==> config.mk <==
export PLATFORM = ihp-sg13g2
export DESIGN_NAME = axi_wr_slave_engine_flat
export DESIGN_NICKNAME = d
export VERILOG_FILES = /design/src/rtl/axi_wr_slave_engine_if.sv /design/src/rtl/axi_wr_slave_engine.sv /design/src/flat_wrapper.sv
export SDC_FILE = /design/constraint.sdc
export NUM_CORES = 1
export LEC_CHECK = 0
export BUFFER_PORTS_ARGS = -buffer_cell sg13g2_buf_2
export CAP_MARGIN = 10
export CORE_ASPECT_RATIO = 1.4
export CORE_UTILIZATION = 25
export CTS_CLUSTER_SIZE = 7
export DETAILED_ROUTE_END_ITERATION = 10
export PLACE_DENSITY = 0.39
export SYNTH_ARGS = -nofsm -noshare
export SYNTH_HDL_FRONTEND = slang
export SYNTH_SLANG_ARGS = --single-unit
==> constraint.sdc <==
create_clock -name axi_aclk -period 2 [get_ports axi_aclk]
set_input_delay 0.1 -clock axi_aclk [delete_from_list [all_inputs] [get_ports axi_aclk]]
set_output_delay 0.1 -clock axi_aclk [all_outputs]
set_load 0.005 [all_outputs]
==> src/rtl/axi_wr_slave_engine_if.sv <==
// AXI4 write-channel bundle (AW, W, B) between a master and axi_wr_slave_engine.
// Handshake rule on every channel: a transfer happens on the rising edge where valid && ready;
// valid never waits on ready, and payload is held stable while valid=1 and ready=0.
interface axi_wr_slave_engine_if #(
  parameter int IDW = 4,
  parameter int AW  = 32,
  parameter int DW  = 64
);
  logic [IDW-1:0]  s_awid;
  logic [AW-1:0]   s_awaddr;
  logic [7:0]      s_awlen;
  logic [2:0]      s_awsize;
  logic [1:0]      s_awburst;
  logic            s_awvalid;
  logic            s_awready;

  logic [DW-1:0]   s_wdata;
  logic [DW/8-1:0] s_wstrb;
  logic            s_wlast;
  logic            s_wvalid;
  logic            s_wready;

  logic [IDW-1:0]  s_bid;
  logic [1:0]      s_bresp;
  logic            s_bvalid;
  logic            s_bready;

  modport slave (
    input  s_awid, s_awaddr, s_awlen, s_awsize, s_awburst, s_awvalid,
    output s_awready,
    input  s_wdata, s_wstrb, s_wlast, s_wvalid,
    output s_wready,
    output s_bid, s_bresp, s_bvalid,
    input  s_bready
  );

  modport master (
    output s_awid, s_awaddr, s_awlen, s_awsize, s_awburst, s_awvalid,
    input  s_awready,
    output s_wdata, s_wstrb, s_wlast, s_wvalid,
    input  s_wready,
    input  s_bid, s_bresp, s_bvalid,
    output s_bready
  );
endinterface

==> src/rtl/axi_wr_slave_engine.sv <==
// AXI4 write slave: queues AW requests, walks W beats against the head request onto a
// byte-strobed memory write port, and returns in-order B responses with SLVERR on bad bursts.
module axi_wr_slave_engine #(
  parameter int IDW     = 4,
  parameter int AW      = 32,
  parameter int DW      = 64,
  parameter int MAX_OUT = 4
) (
  input  logic                     axi_aclk,
  input  logic                     rst,
  axi_wr_slave_engine_if.slave     axi,
  output logic                     mem_we,
  output logic [AW-1:0]            mem_addr,
  output logic [DW-1:0]            mem_wdata,
  output logic [DW/8-1:0]          mem_wstrb,
  output logic [$clog2(MAX_OUT):0] outstanding,
  output logic                     dbg_w_state
);
  localparam int PW = $clog2(MAX_OUT);
  localparam int CW = PW + 1;
  localparam int SW = DW / 8;
  localparam logic [CW-1:0] MAX_CNT  = CW'(MAX_OUT);
  localparam logic [2:0]    MAX_SIZE = 3'($clog2(SW));

  typedef enum logic {W_FIRST, W_NEXT} w_state_e;

  // AW request queue
  logic [IDW-1:0] aq_id_q    [MAX_OUT];
  logic [AW-1:0]  aq_addr_q  [MAX_OUT];
  logic [7:0]     aq_len_q   [MAX_OUT];
  logic [2:0]     aq_size_q  [MAX_OUT];
  logic [1:0]     aq_burst_q [MAX_OUT];
  logic [PW-1:0]  aq_wr_q, aq_rd_q;
  logic [CW-1:0]  aq_cnt_q;

  // B response queue
  logic [IDW-1:0] bq_id_q   [MAX_OUT];
  logic [1:0]     bq_resp_q [MAX_OUT];
  logic [PW-1:0]  bq_wr_q, bq_rd_q;
  logic [CW-1:0]  bq_cnt_q;

  logic [CW-1:0]  out_q;
  w_state_e       w_state_q, w_state_d;
  logic [7:0]     beat_cnt_q, beat_cnt_d;
  logic [AW-1:0]  cur_addr_q, cur_addr_d;
  logic           err_q, err_d;

  logic           mem_we_q;
  logic [AW-1:0]  mem_addr_q;
  logic [DW-1:0]  mem_wdata_q;
  logic [SW-1:0]  mem_wstrb_q;

  logic aw_fire, w_fire, b_fire;
  logic [IDW-1:0] h_id;
  logic [AW-1:0]  h_addr;
  logic [7:0]     h_len;
  logic [2:0]     h_size;
  logic [1:0]     h_burst;
  logic           cfg_err, last_beat, beat_err, wr_beat, burst_done;
  logic [AW-1:0]  beat_addr;

  assign axi.s_awready = (out_q < MAX_CNT);
  assign axi.s_wready  = (aq_cnt_q != '0);
  assign axi.s_bvalid  = (bq_cnt_q != '0);
  assign axi.s_bid     = axi.s_bvalid ? bq_id_q[bq_rd_q]   : '0;
  assign axi.s_bresp   = axi.s_bvalid ? bq_resp_q[bq_rd_q] : 2'b00;

  assign aw_fire = axi.s_awvalid && axi.s_awready;
  assign w_fire  = axi.s_wvalid  && axi.s_wready;
  assign b_fire  = axi.s_bvalid  && axi.s_bready;

  assign h_id    = aq_id_q[aq_rd_q];
  assign h_addr  = aq_addr_q[aq_rd_q];
  assign h_len   = aq_len_q[aq_rd_q];
  assign h_size  = aq_size_q[aq_rd_q];
  assign h_burst = aq_burst_q[aq_rd_q];

  // WRAP and reserved bursts, and beats wider than the bus, are rejected for the whole burst.
  assign cfg_err    = h_burst[1] || (h_size > MAX_SIZE);
  assign burst_done = w_fire && last_beat;

  always_comb begin
    w_state_d  = w_state_q;
    beat_cnt_d = beat_cnt_q;
    cur_addr_d = cur_addr_q;
    err_d      = err_q;
    beat_addr  = cur_addr_q;
    beat_err   = err_q;
    wr_beat    = 1'b0;
    last_beat  = (beat_cnt_q == h_len);
    if (w_state_q == W_FIRST) begin
      beat_addr = h_addr;
      beat_err  = cfg_err;
    end
    if (axi.s_wlast != last_beat) beat_err = 1'b1;
    if (w_fire) begin
      wr_beat    = !beat_err;
      cur_addr_d = (h_burst == 2'b01) ? beat_addr + (AW'(1) << h_size) : beat_addr;
      if (last_beat) begin
        w_state_d  = W_FIRST;
        beat_cnt_d = '0;
        err_d      = 1'b0;
      end else begin
        w_state_d  = W_NEXT;
        beat_cnt_d = beat_cnt_q + 8'd1;
        err_d      = beat_err;
      end
    end
  end

  always_ff @(posedge axi_aclk) begin
    if (rst) begin
      aq_wr_q     <= '0;
      aq_rd_q     <= '0;
      aq_cnt_q    <= '0;
      bq_wr_q     <= '0;
      bq_rd_q     <= '0;
      bq_cnt_q    <= '0;
      out_q       <= '0;
      w_state_q   <= W_FIRST;
      beat_cnt_q  <= '0;
      cur_addr_q  <= '0;
      err_q       <= 1'b0;
      mem_we_q    <= 1'b0;
      mem_addr_q  <= '0;
      mem_wdata_q <= '0;
      mem_wstrb_q <= '0;
    end else begin
      w_state_q  <= w_state_d;
      beat_cnt_q <= beat_cnt_d;
      cur_addr_q <= cur_addr_d;
      err_q      <= err_d;
      if (aw_fire)    aq_wr_q <= aq_wr_q + 1'b1;
      if (burst_done) aq_rd_q <= aq_rd_q + 1'b1;
      case ({aw_fire, burst_done})
        2'b10:   aq_cnt_q <= aq_cnt_q + CW'(1);
        2'b01:   aq_cnt_q <= aq_cnt_q - CW'(1);
        default: aq_cnt_q <= aq_cnt_q;
      endcase
      if (burst_done) bq_wr_q <= bq_wr_q + 1'b1;
      if (b_fire)     bq_rd_q <= bq_rd_q + 1'b1;
      case ({burst_done, b_fire})
        2'b10:   bq_cnt_q <= bq_cnt_q + CW'(1);
        2'b01:   bq_cnt_q <= bq_cnt_q - CW'(1);
        default: bq_cnt_q <= bq_cnt_q;
      endcase
      case ({aw_fire, b_fire})
        2'b10:   out_q <= out_q + CW'(1);
        2'b01:   out_q <= out_q - CW'(1);
        default: out_q <= out_q;
      endcase
      mem_we_q <= wr_beat;
      if (wr_beat) begin
        mem_addr_q  <= beat_addr;
        mem_wdata_q <= axi.s_wdata;
        mem_wstrb_q <= axi.s_wstrb;
      end
    end
  end

  // Queue storage needs no reset: occupancy counters gate every read.
  always_ff @(posedge axi_aclk) begin
    if (aw_fire) begin
      aq_id_q[aq_wr_q]    <= axi.s_awid;
      aq_addr_q[aq_wr_q]  <= axi.s_awaddr;
      aq_len_q[aq_wr_q]   <= axi.s_awlen;
      aq_size_q[aq_wr_q]  <= axi.s_awsize;
      aq_burst_q[aq_wr_q] <= axi.s_awburst;
    end
    if (burst_done) begin
      bq_id_q[bq_wr_q]   <= h_id;
      bq_resp_q[bq_wr_q] <= beat_err ? 2'b10 : 2'b00;
    end
  end

  assign mem_we      = mem_we_q;
  assign mem_addr    = mem_addr_q;
  assign mem_wdata   = mem_wdata_q;
  assign mem_wstrb   = mem_wstrb_q;
  assign outstanding = out_q;
  assign dbg_w_state = w_state_q;
endmodule

==> src/flat_wrapper.sv <==
// flat-port wrapper written by rule: the top's interface ports become plain ports
module axi_wr_slave_engine_flat 
#(
  parameter int IDW     = 4,
  parameter int AW      = 32,
  parameter int DW      = 64,
  parameter int MAX_OUT = 4
)
  (axi_aclk, rst, mem_we, mem_addr, mem_wdata, mem_wstrb, outstanding, dbg_w_state, axi_s_awid, axi_s_awaddr, axi_s_awlen, axi_s_awsize, axi_s_awburst, axi_s_awvalid, axi_s_awready, axi_s_wdata, axi_s_wstrb, axi_s_wlast, axi_s_wvalid, axi_s_wready, axi_s_bid, axi_s_bresp, axi_s_bvalid, axi_s_bready);
  axi_wr_slave_engine_if #(.IDW(IDW), .AW(AW), .DW(DW)) axi_i ();
  input  logic axi_aclk;
  input  logic rst;
  output logic mem_we;
  output logic [AW-1:0] mem_addr;
  output logic [DW-1:0] mem_wdata;
  output logic [DW/8-1:0] mem_wstrb;
  output logic [$clog2(MAX_OUT):0] outstanding;
  output logic dbg_w_state;
  input wire logic [$bits(axi_i.s_awid)-1:0] axi_s_awid;
  input wire logic [$bits(axi_i.s_awaddr)-1:0] axi_s_awaddr;
  input wire logic [$bits(axi_i.s_awlen)-1:0] axi_s_awlen;
  input wire logic [$bits(axi_i.s_awsize)-1:0] axi_s_awsize;
  input wire logic [$bits(axi_i.s_awburst)-1:0] axi_s_awburst;
  input wire logic [$bits(axi_i.s_awvalid)-1:0] axi_s_awvalid;
  output wire logic [$bits(axi_i.s_awready)-1:0] axi_s_awready;
  input wire logic [$bits(axi_i.s_wdata)-1:0] axi_s_wdata;
  input wire logic [$bits(axi_i.s_wstrb)-1:0] axi_s_wstrb;
  input wire logic [$bits(axi_i.s_wlast)-1:0] axi_s_wlast;
  input wire logic [$bits(axi_i.s_wvalid)-1:0] axi_s_wvalid;
  output wire logic [$bits(axi_i.s_wready)-1:0] axi_s_wready;
  output wire logic [$bits(axi_i.s_bid)-1:0] axi_s_bid;
  output wire logic [$bits(axi_i.s_bresp)-1:0] axi_s_bresp;
  output wire logic [$bits(axi_i.s_bvalid)-1:0] axi_s_bvalid;
  input wire logic [$bits(axi_i.s_bready)-1:0] axi_s_bready;
  assign axi_i.s_awid = axi_s_awid;
  assign axi_i.s_awaddr = axi_s_awaddr;
  assign axi_i.s_awlen = axi_s_awlen;
  assign axi_i.s_awsize = axi_s_awsize;
  assign axi_i.s_awburst = axi_s_awburst;
  assign axi_i.s_awvalid = axi_s_awvalid;
  assign axi_s_awready = axi_i.s_awready;
  assign axi_i.s_wdata = axi_s_wdata;
  assign axi_i.s_wstrb = axi_s_wstrb;
  assign axi_i.s_wlast = axi_s_wlast;
  assign axi_i.s_wvalid = axi_s_wvalid;
  assign axi_s_wready = axi_i.s_wready;
  assign axi_s_bid = axi_i.s_bid;
  assign axi_s_bresp = axi_i.s_bresp;
  assign axi_s_bvalid = axi_i.s_bvalid;
  assign axi_i.s_bready = axi_s_bready;
  axi_wr_slave_engine #(.IDW(IDW), .AW(AW), .DW(DW), .MAX_OUT(MAX_OUT)) u_core (.axi_aclk(axi_aclk), .rst(rst), .axi(axi_i), .mem_we(mem_we), .mem_addr(mem_addr), .mem_wdata(mem_wdata), .mem_wstrb(mem_wstrb), .outstanding(outstanding), .dbg_w_state(dbg_w_state));
endmodule
==> results of run 1 <==
worst paths after layout:
| kind | to | slack [ns] | cells past startpoint |
|---|---|---|---|
| hold / removal | u_core.err_q | 0.09 | 5 |
| setup reg to reg | u_core.cur_addr_q[13] | 0.03 | 15 |
| hold reg to reg | u_core.cur_addr_q[10] | 0.28 | 2 |
| setup / recovery | u_core.cur_addr_q[13] | 0.03 | 15 |
cell usage after synthesis:
library cell and count:
nand3b_1 2, and2_1 20, nand2b_2 1, and3_1 2
or2_2 1, or4_1 3, tielo 1, nor2b_1 16
a21oi_1 111, nand2b_1 28, xnor2_1 41, dfrbpq_1 384
nand2_1 235, buf_16 5, a21oi_2 1, and4_1 6
xor2_1 11, buf_1 89, mux2_1 254, nor4_2 4
buf_4 12, buf_2 26, nor2_1 104, a221oi_1 5
inv_1 15, nand4_1 6, a22oi_1 4, nand3_1 24
or2_1 9, nor4_1 18, mux4_1 45, inv_2 1
nor3_1 37, a21o_1 10, tiehi 1, nand2_2 2
o21ai_1 51, or3_1 5, buf_8 18
power groups by stage:
stage	sequential [uW]	clock [uW]	combinational, uW
CTS	13700	7340	3980
finish	13700	7200	4090
floorplan	13500	0	2590
global route	13800	7650	4530
detailed placement	13800	0	3750
global placement	13800	0	3730
per-layer routing:
layer   GRT usage, %  wire (microns)  vias up
Metal1             -               -     7445
Metal2          13.7           38800     6155
Metal3          10.5           37400       62
Metal4       0.00509             364        0
Metal5             0               0        -
per-stage QoR:
step / worst slack, ns / util (%) / hold WS (ns) / total power [uW]
finish: 0.0291 / 34.9 / 0.0913 / 25000
global route: -0.115 / 34.9 / 0.0401 / 26000
CTS: -0.00227 / 33.8 / -0.0810 / 25000
detailed placement: -0.261 / 29.9 / 0.276 / 17500
global placement: -0.139 / 29.9 / 0.272 / 17500
floorplan: 0.222 / - / 0.206 / 16100
flip-flops by register name, indices dropped and copies added, names as in the netlist, 2 cells and up, named ones only:
signal,cells
u_core.mem_addr,32
u_core.outstanding,3
u_core.bq_id_q,16
u_core.bq_cnt_q,3
u_core.aq_size_q,12
u_core.aq_len_q,32
u_core.aq_addr_q,128
u_core.cur_addr_q,32
u_core.bq_wr_q,2
u_core.aq_burst_q,8
u_core.aq_id_q,16
u_core.mem_wstrb,8
u_core.aq_rd_q,2
u_core.bq_resp_q,4
u_core.aq_cnt_q,3
u_core.bq_rd_q,2
u_core.aq_wr_q,2
u_core.beat_cnt_q,8
u_core.mem_wdata,64
worst max-delay path: stages, from the launching register on:
cell and delay, ns:
dfrbpq_2 0.21, buf_8 0.10, buf_8 0.08, mux4_1 0.31, buf_8 0.12, nand2_1 0.06
buf_2 0.09, nand2b_2 0.09, inv_1 0.04, nor4_2 0.21, buf_8 0.15, buf_1 0.07
nor3_1 0.04, buf_2 0.08, and3_1 0.08, or3_1 0.13
cell families after synthesis:
kind of cell,count (synthesis),share of synthesized area (%)
simple gates,523,12.8
xor+xnor,52,2.24
other cells,2,0.0430
compound gates,182,5.12
flops,384,55.7
mux,299,18.7
buf+inv,166,5.32
repair_timing:
item | in CTS | in global routing
cloned | 0 | 0
setup buffers | 7 | 35
gates resized for setup | 31 | 164
hold endpoints to repair | 261 | 5
pin swaps | 9 | 66
setup endpoints to repair | 112 | 145
hold buffers | 120 | 3
layout make-up:
type                            count  share of cell area [%]
Tie cell                          385                    5.99
Clock inverter                      1                  0.0117
Antenna cell                        1                  0.0117
Inverter                           16                   0.191
Multi-Input combinational cell   1056                    29.5
Sequential cell                   384                    40.3
Timing Repair Buffer              669                    17.7
Clock buffer                       65                    6.32
==> out/metrics.yaml, run 1 <==
avgSynthCellArea_sq_um: 21.0
drv_cap: 0
clkTransAtPathRegs_ns: 0.02
dieHeight_microns: 470
setup-violations-final: 0
cts.path.max_buffers: 3
grt_pass1_wl_microns: 112000
hold_path.class: "in -> reg"
ys_ff_latch: 384
power_density_mw_per_mm2: 535
h-tree-depth: 3
status: "finished, violations left"
placed_area_sq_mm: 0.0400
portBuffers: 243
routedWlPerCell_microns: 29.7
path_max_fanout: 8
p_seq_share_pct: 54.7
yosysUniqueCellTypes: 39
min-delay-start: "axi_s_wlast"
tightestPinTransition_ns: 0.309
critPathKind: "reg -> reg"
internal_power_uw: 20100
pwr-share-clk_pct: 28.9
clk_latency_ns: 0.30
start_util_pct: 25.3
area_delta_synth_final_pct: 38.2
arrival_ns: 2.15
synthCells: 1608
slew_violations: 0
grtUsageTotal_pct: 6.00
fmax_ghz: 0.507
critical_path.startpoint_type: "flop"
end_kind: "flop"
synth.largest_area_cell: "dfrbpq_1"
cts-root-buf: "buf_16"
seq_area_sq_mm: 0.0188
vias_per_cell: 5.30
synth_warnings: 1
final_cell_mix: "384 x tiehi, 382 x dfrbpq_1, 286 x buf_2"
synth_seq_area_share_pct: 55.7
drive_gt1_share_pct: 22.0
switching_share_pct: 19.5
multi_input_area_sq_mm: 0.0137
finalHoldViolCount: 0
grt_antenna_before_repair: 0
dr.pass1.iters: 4
initialDrtViolationCount: 413
fin_crit_sh_pct: 98.5
vias: 13700
p_comb_share_pct: 16.4
drv_fanout: 1
coreArea_sq_mm: 0.134
die_x_microns: 346
overflow: 0
final_common_cell: "tiehi"
peakVddDrop_uv: 8550
yosys.area.top_type_share_pct: 55.7
cts_tree: "built"
rsz0062_at_grt: "true"
netlist_area_sq_mm: 0.0337
dp.cells: 2348
power_leakage_uw: 5.76
num-nets-final: 2703
rows: 114
routed_wl_microns: 76600
cts_inserted_buffers: 64
fin_crit_ns: 1.97
nWellTaps: 0
num-fill-cells: 8450
clock_sinks: 384
skew_ns: 0.00498
die_area_sq_mm: 0.162
fin_tns_setup_ns: 0
ys_top_cells_by_area: "dfrbpq_1 56%, mux2_1 14%, mux4_1 5.1%"
design_area_sq_mm: 0.0466
layoutNonFillerInstCount: 2577
violations: "fanout limit"
maxSlewHeadroom_pct: 87.7
gp_congestion: 0.462
p_sw_uw: 4880
critPathRequiredTime_ns: 2.18
drc_errors: 0
grt_max_degree: 9
ant_nets: 0
io_pins: 245
first_global_vias: 15200
dp.final_hpwl_microns: 59300
Power figures use the tool's default switching activity.
==> run 2, diff against run 1 <==
clock period = 1.95 ns   (was 2 ns; I/O delays follow)
==> run 2 against run 1 <==
The flow finishes with violations (setup timing). Count of clock-buffer cells in the layout unchanged. Combinational power rose by 10%. Clock skew up 0.0081 ns. Highest routed layer unchanged. Flip-flop and latch count did not move. Register-to-register slack worse by 0.09 ns.
==> out/metrics.yaml, run 2 (synthesized netlist as in run 1, its figures left out) <==
status: "finished, violations left"
violations: "setup timing"
power_density_mw_per_mm2: 535
p_comb_share_pct: 17.4
die_x_microns: 346
maxSlewHeadroom_pct: 83.8
path_max_fanout: 8
final_cell_mix: "384 x tiehi, 382 x dfrbpq_1, 283 x buf_2"
tightestPinTransition_ns: 0.406
clock_sinks: 384
p_sw_uw: 5110
cts_tree: "built"
dp.final_hpwl_microns: 59600
hold_path.class: "in -> reg"
critPathRequiredTime_ns: 2.14
grt_max_degree: 9
rsz0062_at_grt: "true"
drive_gt1_share_pct: 28.4
placed_area_sq_mm: 0.0400
internal_power_uw: 20800
finalHoldViolCount: 0
coreArea_sq_mm: 0.134
cts-root-buf: "buf_16"
first_global_vias: 15000
power_leakage_uw: 5.69
grt_pass1_wl_microns: 112000
top_register: "u_core.aq_addr_q"
critPathKind: "reg -> reg"
ant_nets: 0
portBuffers: 243
worst_slack_ns: -0.0577
gp_congestion: 0.461
num-nets-final: 2740
drc_errors: 0
drv_cap: 0
design_area_sq_mm: 0.0485
setup-violations-final: 14
final_common_cell: "tiehi"
fin_crit_sh_pct: 103
routedWlPerCell_microns: 29.8
arrival_ns: 2.19
cts.path.max_buffers: 3
pwr-share-clk_pct: 28.6
h-tree-depth: 3
dieHeight_microns: 470
cts_inserted_buffers: 64
rows: 114
clkTransAtPathRegs_ns: 0.03
dp_slack_ns: -0.684
nWellTaps: 0
p_seq_share_pct: 54.1
end_kind: "flop"
fmax_ghz: 0.498
area_delta_synth_final_pct: 43.7
die_area_sq_mm: 0.162
slew_violations: 0
clk_latency_ns: 0.30
switching_share_pct: 19.7
vias_per_cell: 5.29
largest_reg_flops: 128
io_pins: 245
routed_wl_microns: 78000
critical_path.startpoint_type: "flop"
grtUsageTotal_pct: 5.98
peakVddDrop_uv: 6070
skew_ns: 0.0131
dp.cells: 2380
drv_fanout: 0
start_util_pct: 25.3
initialDrtViolationCount: 330
vias: 13800
diodes: 0
layoutNonFillerInstCount: 2613
grt_antenna_before_repair: 0
fin_crit_ns: 2.01
overflow: 0
dr.pass1.iters: 4
[run 2: changes by cell type in the layout (fill, tap and decap cells not counted), moves of 4 or more]
cell     before  now
a21oi_1      79   30
a21oi_2      33   82
buf_1       176  196
buf_16       88  113
buf_4        14   10
nand2_1     194   96
nand2_2      43  141
nor2_1       85   80
nor2_2       19   24
[run 2: path summary, 6_finish.rpt]
path	cells past startpoint	to	start	slack [ns]
max reg2reg	15	u_core.cur_addr_q[29]	flop	-0.06
min reg2reg	2	u_core.cur_addr_q[26]	u_core.cur_addr_q[26]	0.28
min	5	u_core.err_q	axi_s_wlast	0.09
max	15	u_core.cur_addr_q[29]	flop	-0.06
[run 2: repair_timing]
item                                    CTS  global route
hold buffers                            121             1
endpoints found under the setup margin  172           153
gates resized for setup                  74           348
pin swaps                                17           164
setup buffers                            17            31
gates cloned                              0             0
endpoints found under the hold margin   265             3
[run 2: power by group through the flow]
stage	registers, uW	clock network [uW]	logic [uW]
after floorplan	13800	0	2660
after global placement	14100	0	3820
after detailed placement	14100	0	3840
after CTS	14000	7550	4110
after global routing	14200	7840	4960
final	14000	7400	4510
[run 2: layer usage]
layer / part of all wire, % / GRT usage, % / routed length, microns / vias up
Metal1: - / - / - / 7525
Metal2: 51 / 13.5 / 39800 / 6205
Metal3: 48 / 10.6 / 37700 / 81
Metal4: 0.51 / 0 / 400 / 0
Metal5: 0 / 0 / 0 / -
[run 2: cell type report]
cell class | instances | area [sq um]
clock buffer | 65 | 2950
clock inverter | 1 | 5.44
fill | 8314 | 85100
inverter | 16 | 88.9
multi-input combinational | 1056 | 14400
sequential | 384 | 18800
tie | 385 | 2790
timing repair buffer | 706 | 9410
[run 2: critical path, stage by stage, from the launching register on]
cell	delay (ns)
dfrbpq_2	0.20
buf_8	0.08
buf_16	0.08
buf_8	0.08
or2_2	0.21
buf_8	0.11
a221oi_1	0.14
nor4_2	0.10
and2_1	0.10
nor4_2	0.22
buf_8	0.16
buf_8	0.08
buf_8	0.06
nor4_2	0.03
mux2_1	0.13
a21o_1	0.11
[run 2: stage by stage]
stage	util [%]	setup TNS, ns	hold slack (ns)	power, uW
6_report	36.3	-0.267	0.0897	25900
3_3_place_gp	30.0	-10.01	0.269	17900
3_5_place_dp	30.0	-63.78	0.271	18000
2_1_floorplan	-	0	0.203	16500
4_1_cts	34.2	-2.12	0.00633	25700
5_1_grt	36.3	-17.19	0.0198	27000
==> run 3, diff against run 2 <==
ABC_AREA = 1   (was not set)
==> run 3 against run 2 <==
The flow still finishes with violations (setup timing). Flip-flop and latch count unchanged. Clock skew down 0.0053 ns. Sequential share of layout area down 0.11 points. Register-to-register slack worse by 0.25 ns. Routed wire length up 4.7%. Synthesized cell count up 35%. Critical path depth up 10. Largest cell class unchanged. Worst hold slack worse by 0.034 ns.
==> out/metrics.yaml, run 3 <==
cts_inserted_buffers: 64
start_util_pct: 25.3
routedWlPerCell_microns: 24.6
grt_antenna_before_repair: 0
gp_congestion: 0.551
hold_path.class: "in -> reg"
first_global_vias: 18300
clk_latency_ns: 0.30
hold_depth: 3
synth_most_common_cell: "o21ai_1"
worst_slack_ns: -0.307
r2r_slack_ns: -0.31
portBuffers: 243
rr_worst_depth: 25
drv_cap: 0
design_area_sq_mm: 0.0486
cp_slowest_stage_delay_ns: 0.25
power_density_mw_per_mm2: 607
synth.largest_area_cell: "dfrbpq_1"
fin_crit_sh_pct: 116
status: "finished, violations left"
diodes: 0
routed_wl_microns: 81600
synthCells: 2167
largest_reg_flops: 128
avgSynthCellArea_sq_um: 15.6
final_cell_mix: "488 x o21ai_1, 384 x tiehi, 382 x dfrbpq_1"
min-delay-start: "axi_s_awlen[4]"
dp.final_hpwl_microns: 63100
grt_pass1_wl_microns: 125000
power_leakage_uw: 5.62
path_max_fanout: 5
fmax_ghz: 0.443
drc_errors: 0
vias: 16800
vias_per_cell: 5.07
num-fill-cells: 8738
rows: 114
synth_warnings: 1
skew_ns: 0.00779
cp_slowest_cell: "dfrbpq_2"
slew_violations: 0
peakVddDrop_uv: 7730
ant_nets: 0
min_to: "u_core.aq_len_q[3][4]"
cts_tree: "built"
initialDrtViolationCount: 600
yosysUniqueCellTypes: 36
coreArea_sq_mm: 0.134
netlist_area_sq_mm: 0.0339
clkTransAtPathRegs_ns: 0.03
top_register: "u_core.aq_addr_q"
drv_fanout: 0
arrival_ns: 2.44
synth_ff_type: "dfrbpq_1"
tightestPinTransition_ns: 0.281
critical_path.startpoint_type: "flop"
critPathKind: "reg -> reg"
end_kind: "flop"
clock_sinks: 384
yosys.area.top_type_share_pct: 55.5
cts-root-buf: "buf_16"
maxSlewHeadroom_pct: 88.8
crit_top_cell: "nand3_1"
dr.pass1.iters: 4
cts.path.max_buffers: 3
grt_max_degree: 9
setup-violations-final: 137
grtUsageTotal_pct: 6.51
metal2Wirelength_microns: 40700
violations: "setup timing"
routed-wl-metal4_microns: 861
drive_gt1_share_pct: 17.8
die_area_sq_mm: 0.163
synth_seq_area_share_pct: 55.5
ys_ff_latch: 384
dp_slack_ns: -0.407
yosys-top-cells-count: "488 x o21ai_1, 384 x dfrbpq_1, 311 x nand2_1"
dieHeight_microns: 471
finalHoldViolCount: 0
area_delta_synth_final_pct: 43.5
io_pins: 245
route.metal3.wl_microns: 40100
final_common_cell: "o21ai_1"
critPathRequiredTime_ns: 2.13
dr.max_layer_used: "Metal5"
fin_crit_ns: 2.26
placed_area_sq_mm: 0.0412
nWellTaps: 0
ys_top_cells_by_area: "dfrbpq_1 56%, o21ai_1 13%, nand2_1 6.7%"
h-tree-depth: 3
die_x_microns: 346
rsz0062_at_grt: "true"
overflow: 0
r2r_end: "u_core.cur_addr_q[26]"
num-nets-final: 3440
run 3: changes by cell type after synthesis, moves of 9 or more:
| cell | delta |
|---|---|
| and2_1 | -17 |
| mux2_1 | -247 |
| nand2b_1 | +10 |
| a21o_1 | -9 |
| nand2_1 | +76 |
| o21ai_1 | +437 |
| mux4_1 | -45 |
| nor2_1 | +15 |
| a21oi_1 | +125 |
| nor3_1 | -23 |
| inv_1 | +242 |
| nor4_1 | -16 |
| nor2b_1 | +23 |
run 3: worst max path at each step:
stage	depth (start not counted)	end
2_1_floorplan	22	u_core.cur_addr_q[29]
3_3_place_gp	20	u_core.cur_addr_q[26]
3_5_place_dp	20	u_core.cur_addr_q[26]
4_1_cts	18	u_core.cur_addr_q[26]
5_1_grt	26	u_core.cur_addr_q[26]
6_report	25	u_core.cur_addr_q[26]
run 3: layout make-up:
cell class	count	area (sq um)	area share, %
Tie cell	385	2790	5.75
Sequential cell	384	18800	38.7
Clock buffer	70	2980	6.14
Timing Repair Buffer	852	10200	20.9
Clock inverter	1	5.44	0.0112
Inverter	261	1480	3.03
Multi-Input combinational cell	1365	12400	25.4
run 3: timing repair:
item | in CTS | in global routing
pin swaps | 25 | 69
setup endpoints to repair | 160 | 175
gates resized for setup | 131 | 138
hold buffers | 92 | 0
setup buffers | 126 | 40
endpoints found under the hold margin | 126 | 0
run 3: critical path, delay by kind of cell (launching register included):
family | cells | cell delay (ns)
AND/OR/NAND/NOR | 18 | 1.27
buffers and inverters | 7 | 0.60
flip-flops | 1 | 0.25
run 3: cell families after synthesis:
family,synth area share [%]
simple gates,13.7
other cells,0.0428
mux,0.375
buf+inv,9.05
xor+xnor,1.71
flops,55.5
compound gates,19.6
run 3: metrics by stage:
| stage | utilization (%) | power (uW) | instances | hold slack [ns] | setup TNS (ns) |
|---|---|---|---|---|---|
| after floorplan | - | 18300 | 2550 | 0.197 | -0.000169 |
| after global placement | 30.8 | 21100 | 3049 | 0.254 | -29.05 |
| after detailed placement | 30.8 | 21100 | 3050 | 0.267 | -33.37 |
| after CTS | 35.6 | 29500 | 3338 | 0.00175 | -19.63 |
| after global routing | 36.3 | 31200 | 3318 | 0.00314 | -45.39 |
| final | 36.3 | 29500 | 3318 | 0.0556 | -20.86 |
run 3: per-layer routing:
layer | vias to the layer above | global-route usage, %
Metal2 | 7413 | 14.6
Metal5 | - | 0
Metal3 | 114 | 11.5
Metal4 | 2 | 0.163
Metal1 | 9295 | -
run 3: power breakdown:
part           switching [uW]  total (uW)  internal, uW
combinational            3860        7320          3460
sequential                819       14800         14000
clock                    2550        7420          4870
total                    7230       29500         22300
